[config.mk]
export PLATFORM = ihp-sg13g2
export DESIGN_NAME = sc_speedtimer_backg
export DESIGN_NICKNAME = d
export VERILOG_FILES = /design/src/rtl/sc_speedtimer_backg.sv
export SDC_FILE = /design/constraint.sdc
export NUM_CORES = 1
export LEC_CHECK = 0
export ABC_AREA = 1
export BUFFER_PORTS_ARGS = -buffer_cell sg13g2_buf_2
export CORE_MARGIN = 20
export CORE_UTILIZATION = 33
export CTS_CLUSTER_SIZE = 7
export DETAILED_ROUTE_END_ITERATION = 10
export PLACE_DENSITY_LB_ADDON = 0.25
export RECOVER_POWER = 25
export SLEW_MARGIN = 20
export SYNTH_ARGS = -nofsm -noshare
export SYNTH_HDL_FRONTEND = slang
export SYNTH_SLANG_ARGS = --single-unit
[constraint.sdc]
create_clock -name SC_SPEEDTIMER_CLOCK_50 -period 1.84 [get_ports SC_SPEEDTIMER_CLOCK_50]
set_clock_uncertainty 0.2 [all_clocks]
set_input_delay 0.184 -clock SC_SPEEDTIMER_CLOCK_50 [delete_from_list [all_inputs] [get_ports SC_SPEEDTIMER_CLOCK_50]]
set_output_delay 0.184 -clock SC_SPEEDTIMER_CLOCK_50 [all_outputs]
set_load 0.005 [all_outputs]
[src/rtl/sc_speedtimer_backg.sv]
// Background-lane speed timer: counts enabled cycles up to a latched limit, then
// issues a one-cycle active-low T0 tick for the background level state machine.
module sc_speedtimer_backg #(
  parameter int unsigned SPEEDTIMER_DATAWIDTH = 25,
  parameter bit          SPEEDTIMER_RELOAD    = 1'b0
) (
  input  logic                            SC_SPEEDTIMER_CLOCK_50,
  input  logic                            SC_SPEEDTIMER_RESET_InLow,
  input  logic                            SC_SPEEDTIMER_clear_InLow,
  input  logic                            SC_SPEEDTIMER_upcount_InLow,
  input  logic [SPEEDTIMER_DATAWIDTH-1:0] SC_SPEEDTIMER_limit_InBus,
  output logic                            SC_SPEEDTIMER_T0_OutLow,
  output logic [SPEEDTIMER_DATAWIDTH-1:0] SC_SPEEDTIMER_count_OutBus,
  output logic                            SC_SPEEDTIMER_busy_Out,
  output logic [7:0]                      SC_SPEEDTIMER_tickcount_OutBus
);

  localparam int unsigned DW = SPEEDTIMER_DATAWIDTH;

  typedef enum logic [1:0] {
    ST_IDLE = 2'd0,
    ST_RUN  = 2'd1,
    ST_TICK = 2'd2,
    ST_WAIT = 2'd3
  } state_t;

  state_t          state, state_next;
  logic [DW-1:0]   count, count_next;
  logic [DW-1:0]   limit_reg, limit_next;
  logic [7:0]      tickcount, tickcount_next;

  // NOTE: every target gets a default before the case, so no path leaves one
  // unassigned and no latch is inferred; blocking '=' is correct in always_comb.
  always_comb begin
    state_next     = state;
    count_next     = count;
    limit_next     = limit_reg;
    tickcount_next = tickcount;

    if (!SC_SPEEDTIMER_clear_InLow) begin
      state_next     = ST_IDLE;
      count_next     = '0;
      tickcount_next = '0;
    end else begin
      unique case (state)
        ST_IDLE: begin
          count_next = '0;
          if (!SC_SPEEDTIMER_upcount_InLow) begin
            state_next = ST_RUN;
            limit_next = SC_SPEEDTIMER_limit_InBus;
          end
        end

        ST_RUN: begin
          if (SC_SPEEDTIMER_upcount_InLow) begin
            state_next = ST_IDLE;
            count_next = '0;
          end else if (count == limit_reg) begin
            state_next = ST_TICK;
            count_next = '0;
          end else begin
            count_next = count + DW'(1);
          end
        end

        ST_TICK: begin
          count_next     = '0;
          tickcount_next = tickcount + 8'd1;
          if (SPEEDTIMER_RELOAD == 1'b0) begin
            state_next = ST_WAIT;
          end else if (!SC_SPEEDTIMER_upcount_InLow) begin
            state_next = ST_RUN;
            limit_next = SC_SPEEDTIMER_limit_InBus;
          end else begin
            state_next = ST_IDLE;
          end
        end

        ST_WAIT: begin
          // Holds here until the enable drops, so one episode yields one tick.
          count_next = '0;
          if (SC_SPEEDTIMER_upcount_InLow) begin
            state_next = ST_IDLE;
          end
        end

        default: begin
          state_next = ST_IDLE;
          count_next = '0;
        end
      endcase
    end
  end

  // NOTE: sequential state uses non-blocking '<=' so every register samples
  // the pre-edge values of the others.
  always_ff @(posedge SC_SPEEDTIMER_CLOCK_50 or negedge SC_SPEEDTIMER_RESET_InLow) begin
    if (!SC_SPEEDTIMER_RESET_InLow) begin
      state     <= ST_IDLE;
      count     <= '0;
      limit_reg <= '0;
      tickcount <= '0;
    end else begin
      state     <= state_next;
      count     <= count_next;
      limit_reg <= limit_next;
      tickcount <= tickcount_next;
    end
  end

  // Flags decode the state register only, so reset forces T0 high immediately.
  assign SC_SPEEDTIMER_T0_OutLow        = (state != ST_TICK);
  assign SC_SPEEDTIMER_busy_Out         = (state == ST_RUN);
  assign SC_SPEEDTIMER_count_OutBus     = count;
  assign SC_SPEEDTIMER_tickcount_OutBus = tickcount;

endmodule
* After elaboration in Yosys (flattened, before gate mapping) *
Index checks and enable logic that the tools add are counted.

word-level totals
  logic and storage cells = 32
  output and inout bits = 35
  register bits after elaboration = 60

operators by class
  multiplexer cells = 12
  reductions and logical operators = 4
  equal/unequal tests = 9
  $add $sub $neg = 2
  bitwise gates (word level) = 1

operators with widths
  cell                     number
  $mux W25                 3
  $pmux W25 S2             1
  $add A25 B1 Y25 const B  1
  $eq A25 B25 Y1           1
  $mux W8                  2
  $mux W2                  5
  $add A8 B1 Y8 const B    1
  $pmux W2 S4              1
  $ne A3 B3 Y1 const B     2
  $reduce_and A3 Y1        2
  $eq A2 B2 Y1 const B     2
  $ne A4 B3 Y1 const B     1
  $reduce_or A3 Y1         1
  $eq A2 B1 Y1 const B     1
  $logic_not A2 Y1         1
  $ne A2 B1 Y1 const B     1
  $ne A2 B2 Y1 const B     1
  $not A1 Y1               1

* Longest topological paths before layout *
Gate-level depths: netlist (run 1).

  depth in word-level cells = 5
  mapped depth = 12
  mapped depth without buffers = 12

* Worst setup path before layout (run 1) *
OpenSTA, ideal clock, no wires.

  kind = reg-to-reg
  start = register count[0], in the netlist SC_SPEEDTIMER_count_OutBus[0]
  end = register count[24], in the netlist SC_SPEEDTIMER_count_OutBus[24]
  slack = -0.202 ns
  data arrival time = 1.722 ns
  required time = 1.520 ns
  stages on the path, launching flop included = 12
  cell sequence = dfrbpq_1 nand3_1 nor3_2 nand4_1 nor3_2 nand4_1 nor3_2 nand4_1 nor3_2 nand3_1 nand2b_2 nor2b_2

on the way
  longest elaborated chain between the ends = 5

ends and longest elaborated chain
  item                                               line    RTL
  from (decl)                                        28      logic [DW-1:0] count, count_next;
  from (signal assigned)                             105     count <= count_next;
  $add A25 B1 Y25 or $eq A25 B25 Y1 (tied branches)  62, 58
  $mux W25 *                                         58      end else if (count == limit_reg) begin
  $mux W25 *                                         55      if (SC_SPEEDTIMER_upcount_InLow) begin
  $pmux W25 S2 *                                     45      unique case (state)
  $mux W25 *                                         40      if (!SC_SPEEDTIMER_clear_InLow) begin
  via count_next[24]                                 28

The timed path passes the listed nets; every way through them passes the cells marked *.
A chain may end at the register's enable or synchronous reset.

* Worst setup path after layout (run 1) *
  start = register count[2], in the netlist SC_SPEEDTIMER_count_OutBus[2]
  end = register count[24], in the netlist SC_SPEEDTIMER_count_OutBus[24]

Same word-level chain as after synthesis.

==> out/results.tsv, run 1 <==
stage	metric	value	unit
status	status	finished, violations left	
status	violations	fanout limit, setup timing	
logic_synthesis	ys.warnings.count	1	
cts	cts_max_level	4	
global_route	grt_pass1_vias	2568	
cts	root_buffer	buf_4	
drt	vias_per_cell	5.256	
logic_synthesis	ys_seq_elements	60	
critical_path	required	1.85	ns
floorplanning	nWellTaps	0	
drt	wl_per_cell	23.28	um
global_route	grt_max_degree	17	
floorplanning	dieArea	27180	sq um
floorplanning	io_pins	64	
place	place_area	6018	sq um
critical_path	r2r_cells	11	
critical_path	crit_path_start	SC_SPEEDTIMER_count_OutBus[2]$_DFF_PN0_	
cts	cts_tree	done	
timing	timing.setup.tns	-0.1247	ns
timing	final_hold_viol_count	0	
cts	cts_buffers	17	
critical_path	critPathCapture	SC_SPEEDTIMER_count_OutBus[24]$_DFF_PN0_	
job	max_cap_viol_count	0	
drt	dr.pass1.iters	4	
timing	drv_slew	0	
timing	fmax	528.9	MHz
cts	clock_path_buffers	2	
critical_path	end_kind	flop	
final_layout	synthToLayoutAreaGrowth	38.52	%
floorplanning	start_util	34.21	%
global_route	grt_overflow_total	0	
drt	via_count	2439	
final_layout	final_common_cell	buf_1	
place	dp_hpwl	8115	um
hold_path	min_path_type	flop to flop	
drt	routed_wl	10800	um
drt	drt_iter0_drc	84	
critical_path	cp.arrival	1.91	ns
final_layout	n_antenna_cell	0	
drt	antenna_left	0	
cts	clk_pin_slew	0.03	ns
global_route	grt_first_pass_wirelength	16610	um
critical_path	critical_path_class	flop to flop	
timing	layout_setup_ws	-0.05079	ns
logic_synthesis	synthDistinctLibCells	24	
pwr	peakVddDrop	0.005853	V
place	gp_congestion	0.4979	
final_layout	utilization	47.38	%
timing	worstMarginPinSlew	0.3235	ns
final_layout	layout-drive-gt1-share	21.12	%
timing	drv_fanout	1	
logic_synthesis	yosysSeqAreaShare	57.14	%
global_route	antenna_found_initial	0	
logic_synthesis	netlist_instances	290	
timing	rsz0062_at_grt	true	
critical_path	startpoint_type	flop	
critical_path	reg2reg_slack	-0.05	ns
timing	holdWs	0.1074	ns
logic_synthesis	synth_fp_nets	319	
final_layout	fin_nets	480	
logic_synthesis	syn_area	5144	sq um
pwr	leakagePower	537.9	nW
critical_path	rr_endpoint	SC_SPEEDTIMER_count_OutBus[24]$_DFF_PN0_	
place	io_buffers	63	
floorplanning	placeableCoreArea	15040	sq um
timing	period_minus_slack	1.891	ns
logic_synthesis	synth.avg_cell_area	17.74	sq um
global_route	grt_usage	5.702	%
floorplanning	die_w	164.9	um
place	dp_worst_setup_slack	-0.03539	ns
cts	clock-sinks	60	
critical_path	r2r-start	SC_SPEEDTIMER_count_OutBus[2]$_DFF_PN0_	
final_layout	layout_common_cells	buf_1, dfrbpq_1, buf_2	
floorplanning	die_h	164.9	um
cts	clk_latency	0.34	ns
timing	relSlewSlack	87.10	%
timing	setup_violations	4	
critical_path	crit_fanout	4	
floorplanning	rows	32	
final_layout	final_area	7125	sq um
pwr	power_density	506.8	nW/um^2
timing	fin_crit_sh	102.8	%
drt	drc	0	
[cell usage after synthesis]
library cell,number,area [sq um]
nor2_1,44,319.3
xnor2_1,16,232.2
a22oi_1,2,21.70
nor2b_1,2,18.14
nor3_2,4,65.32
nor4_1,1,10.89
a21oi_1,5,45.36
and3_1,2,25.40
dfrbpq_1,60,2939
or3_1,1,12.70
nand2b_1,2,18.14
xor2_1,4,58.06
buf_1,5,36.29
and2_1,2,18.14
inv_1,38,206.8
mux2_1,22,399.2
nand2_1,23,166.9
nand3_1,10,90.72
o21ai_1,12,108.9
nand2b_2,1,14.52
a221oi_1,1,14.52
nand4_1,10,108.9
nor2b_2,1,12.70
nor3_1,22,199.6
[metrics by stage]
stage	std cells	power (mW)
floorplan	290	2.326
global placement	389	2.457
detailed placement	389	2.462
CTS	465	3.636
global route	464	3.755
finish	464	3.611
[timing repair]
item,4_1_cts,5_1_grt
hold buffers,28,0
setup buffers,16,3
gates resized for setup,1,15
pin swaps,1,2
hold endpoints to repair,36,0
endpoints found under the setup margin,3,11
[per-layer routing]
metal	up-vias	global-route usage [%]	routed length, um
Metal4	0	0	123
Metal2	1074	14.46	5979
Metal1	1338	-	-
Metal5	-	0	0
Metal3	27	8.968	4698
[how the worst min path moves through the flow]
| stage | from | endpoint | slack, ns | depth (start not counted) |
|---|---|---|---|---|
| after CTS | limit_reg[22]$_DFFE_PN0P_ | limit_reg[22]$_DFFE_PN0P_ | 0.11 | 2 |
| final | limit_reg[22]$_DFFE_PN0P_ | limit_reg[22]$_DFFE_PN0P_ | 0.11 | 2 |
| after global placement | SC_SPEEDTIMER_tickcount_OutBus[7]$_DFFE_PN0P_ | SC_SPEEDTIMER_tickcount_OutBus[7]$_DFFE_PN0P_ | 0.09 | 2 |
| after floorplan | SC_SPEEDTIMER_clear_InLow | SC_SPEEDTIMER_tickcount_OutBus[7]$_DFFE_PN0P_ | 0.07 | 2 |
| after global routing | limit_reg[22]$_DFFE_PN0P_ | limit_reg[22]$_DFFE_PN0P_ | 0.13 | 2 |
| after detailed placement | SC_SPEEDTIMER_tickcount_OutBus[7]$_DFFE_PN0P_ | SC_SPEEDTIMER_tickcount_OutBus[7]$_DFFE_PN0P_ | 0.10 | 2 |
[critical path: stages, from the launching register on]
cell      delay, ns
dfrbpq_2       0.19
nand3_1        0.13
nor3_2         0.10
nand4_1        0.16
nor3_2         0.12
nand4_1        0.15
nor3_2         0.11
nand4_1        0.19
nor3_2         0.15
nand3_1        0.14
nand2b_2       0.05
nor2b_2        0.10
[cells by family after synthesis]
kind of cell | Yosys count | synth area share, %
flops | 60 | 57.14
compound gates | 20 | 3.702
simple gates | 125 | 21.02
mux | 22 | 7.760
buf+inv | 43 | 4.727
xor+xnor | 20 | 5.644
[layout make-up]
| cell class | count | area, sq um |
|---|---|---|
| multi-input cells | 187 | 2021 |
| clock inverters | 4 | 21.77 |
| clock buffers | 28 | 471.7 |
| fillers | 892 | 7913 |
| repair buffers | 147 | 1455 |
| flip-flops and latches | 60 | 2945 |
| inverters | 38 | 210.5 |
[power by group]
part	total [mW]	switching [mW]	internal (mW)
combinational	0.379	0.152	0.227
clock	1.13	0.403	0.728
sequential	2.10	0.0823	2.02
Note: power is estimated with default switching activity, not from simulation.
==> run 2: changes to the inputs <==
--- a/config.mk
+++ b/config.mk
@@ -11,7 +11,6 @@
 export CORE_UTILIZATION = 33
 export CTS_CLUSTER_SIZE = 7
 export DETAILED_ROUTE_END_ITERATION = 10
-export PLACE_DENSITY_LB_ADDON = 0.25
 export RECOVER_POWER = 25
 export SLEW_MARGIN = 20
 export SYNTH_ARGS = -nofsm -noshare
==> run 2 against run 1 <==
  * The flow still finishes with violations (fanout limit, setup timing)
  * Fmax fell by 5.5%
  * Cell count increased by 0.43%
  * Sequential power is essentially flat
  * Worst hold slack worse by 0.0013 ns
  * Wire length up 4.6%
  * Non-clock buffer count is 2 higher
  * Clock-buffer cell count unchanged
  * Die area is the same
  * Critical path depth rose by 2
  * Design area shrank 0.15%
  * Critical path type unchanged
  * Largest power group unchanged
==> out/results.tsv, run 2 (same netlist as run 1, synthesis figures left out) <==
stage	metric	value	unit	change
place	gp_congestion	0.5029		was 0.4979
drt	drc	0		unchanged
floorplanning	placeableCoreArea	15040	sq um	unchanged
critical_path	reg2reg_slack	-0.16	ns	was -0.05 ns
drt	wl_per_cell	24.24	um	was 23.28 um
critical_path	critical_path_class	flop to flop		unchanged
global_route	grt_pass1_vias	2629		was 2568
place	placed_cells	384		was 389
timing	holdWs	0.1061	ns	was 0.1074 ns
critical_path	cpPeakStageDelay	0.18	ns	was 0.19 ns
drt	vias_per_cell	5.365		was 5.256
global_route	grt_overflow_total	0		unchanged
global_route	grt_first_pass_wirelength	17340	um	was 16610 um
job	max_cap_viol_count	0		unchanged
floorplanning	die_w	164.9	um	unchanged
critical_path	worst-path-buf-inv	2		was 0
hold_path	hold_path_depth	2		unchanged
critical_path	r2r_cells	13		was 11
final_layout	register_area	2945	sq um	unchanged
floorplanning	rows	32		unchanged
place	io_buffers	63		unchanged
cts	cts_tree	done		unchanged
drt	dr.pass1.iters	4		unchanged
timing	drv_fanout	1		unchanged
critical_path	cpMostUsedCell	nor3_2		unchanged
critical_path	crit_cells	13		was 11
critical_path	cp_cell_sequence	nand3_1 > nor3_2 > nand4_1 > buf_2 > nor3_2 > nand4_1 > nor3_2 > nand4_1 > buf_2 > nor3_2 > nand3_1 > nand2b_2 > nor2b_2		was nand3_1 > nor3_2 > nand4_1 > nor3_2 > nand4_1 > nor3_2 > nand4_1 > nor3_2 > nand3_1 > nand2b_2 > nor2b_2
drt	routed_wl	11300	um	was 10800 um
final_layout	synthToLayoutAreaGrowth	38.31	%	was 38.52%
final_layout	fillers	884		was 892
hold_path	min_path_type	flop to flop		unchanged
critical_path	critPathSlowestCell	dfrbpq_2		unchanged
critical_path	cpLargestDelayFamily	simple AND/OR/NAND/NOR gates		unchanged
floorplanning	io_pins	64		unchanged
global_route	grt_max_degree	17		unchanged
pwr	power_density	506.8	nW/um^2	about the same
timing	fmax	499.7	MHz	was 528.9 MHz
timing	worstMarginPinSlew	0.3406	ns	was 0.3235 ns
cts	clk_latency	0.33	ns	was 0.34 ns
final_layout	multi_input_area	2001	sq um	was 2021 sq um
critical_path	cp.arrival	2.01	ns	was 1.91 ns
cts	clk_pin_slew	0.03	ns	about the same
timing	fin_crit_sh	108.8	%	was 102.8%
global_route	grt_usage	5.832	%	was 5.702%
floorplanning	dieArea	27180	sq um	unchanged
final_layout	final_common_cell	buf_1		unchanged
pwr	peakVddDrop	0.007915	V	was 0.005853 V
cts	clock-sinks	60		unchanged
drt	via_count	2500		was 2439
final_layout	layout-drive-gt1-share	21.24	%	was 21.12%
cts	root_buffer	buf_4		unchanged
critical_path	required	1.85	ns	about the same
timing	period_minus_slack	2.001	ns	was 1.891 ns
place	dp_hpwl	8522	um	was 8115 um
floorplanning	die_h	164.9	um	unchanged
timing	relSlewSlack	86.41	%	was 87.10%
final_layout	n_antenna_cell	0		unchanged
timing	rsz0062_at_grt	true		unchanged
pwr	leakagePower	539.6	nW	was 537.9 nW
cts	cts_max_level	4		unchanged
status	violations	fanout limit, setup timing		unchanged
floorplanning	start_util	34.21	%	unchanged
cts	cts_buffers	17		unchanged
critical_path	startpoint_type	flop		unchanged
timing	layout_setup_ws	-0.1613	ns	was -0.05079 ns
timing	drv_slew	0		unchanged
timing	setup_violations	7		was 4
critical_path	crit_fanout	4		unchanged
floorplanning	nWellTaps	0		unchanged
cts	clock_path_buffers	2		unchanged
status	status	finished, violations left		unchanged
final_layout	final_cells	466		was 464
global_route	antenna_found_initial	0		unchanged
final_layout	layout_common_cells	buf_1, buf_2, dfrbpq_1		was buf_1, dfrbpq_1, buf_2
timing	final_hold_viol_count	0		unchanged
drt	antenna_left	0		unchanged
critical_path	end_kind	flop		unchanged
drt	drt_iter0_drc	106		was 84
final_layout	fin_nets	482		was 480
==> run 2: what timing repair did <==
| action | 4_1_cts | 5_1_grt |
|---|---|---|
| resized for setup | 4 | 16 |
| setup buffers | 23 | 10 |
| pin swaps | 5 | 13 |
| hold buffers | 28 | 0 |
| hold endpoints to repair | 40 | 0 |
| setup endpoints to repair | 3 | 22 |
==> run 2: path summary, 6_finish.rpt <==
path	from	to
min in group asynchronous	SC_SPEEDTIMER_RESET_InLow	limit_reg[15]$_DFFE_PN0P_
setup / recovery	SC_SPEEDTIMER_count_OutBus[2]$_DFF_PN0_	SC_SPEEDTIMER_count_OutBus[24]$_DFF_PN0_
hold reg to reg	SC_SPEEDTIMER_tickcount_OutBus[7]$_DFFE_PN0P_	SC_SPEEDTIMER_tickcount_OutBus[7]$_DFFE_PN0P_
setup reg to reg	SC_SPEEDTIMER_count_OutBus[2]$_DFF_PN0_	SC_SPEEDTIMER_count_OutBus[24]$_DFF_PN0_
max in group asynchronous	SC_SPEEDTIMER_RESET_InLow	limit_reg[23]$_DFFE_PN0P_
hold / removal	SC_SPEEDTIMER_tickcount_OutBus[7]$_DFFE_PN0P_	SC_SPEEDTIMER_tickcount_OutBus[7]$_DFFE_PN0P_
==> run 2: worst reg2reg max path, stage by stage (launching register included) <==
cell,delay [ns]
dfrbpq_2,0.18
nand3_1,0.14
nor3_2,0.13
nand4_1,0.10
buf_2,0.11
nor3_2,0.08
nand4_1,0.16
nor3_2,0.14
nand4_1,0.11
buf_2,0.11
nor3_2,0.12
nand3_1,0.17
nand2b_2,0.05
nor2b_2,0.09
==> run 2: per-layer routing <==
layer   GRT usage [%]  wire (um)  share of wire [%]  vias up
Metal2          15.04       6294                 56     1106
Metal5              0          0                  0        -
Metal3          8.955       4804                 43       50
Metal1              -          -                  -     1344
Metal4        0.03386        196                1.7        0
==> run 2: area by class of cell <==
| type | count | area share, % |
|---|---|---|
| inverter | 38 | 2.984 |
| clock inverter | 4 | 0.3060 |
| multi-input combinational | 187 | 28.13 |
| clock buffer | 28 | 6.631 |
| sequential | 60 | 41.39 |
| timing repair buffer | 149 | 20.56 |
==> run 2: power by group <==
group | internal [mW] | switching, mW | total (mW)
Sequential | 2.02 | 0.0844 | 2.10
Combinational | 0.223 | 0.157 | 0.380
Clock | 0.727 | 0.395 | 1.12
Total | 2.97 | 0.636 | 3.61
==> run 2: per-stage QoR <==
stage | utilization [%] | worst slack [ns] | instance area (sq um) | power [mW] | TNS (ns)
after CTS | 47.13 | -0.1121 | 7087 | 3.646 | -0.4578
after floorplan | - | -0.1702 | 5149 | 2.326 | -0.4083
after global routing | 47.31 | -0.2950 | 7114 | 3.754 | -1.757
final | 47.31 | -0.1613 | 7114 | 3.606 | -0.7730
after global placement | 39.64 | -0.04820 | 5960 | 2.453 | -0.06123
after detailed placement | 39.64 | -0.1537 | 5960 | 2.470 | -0.3178
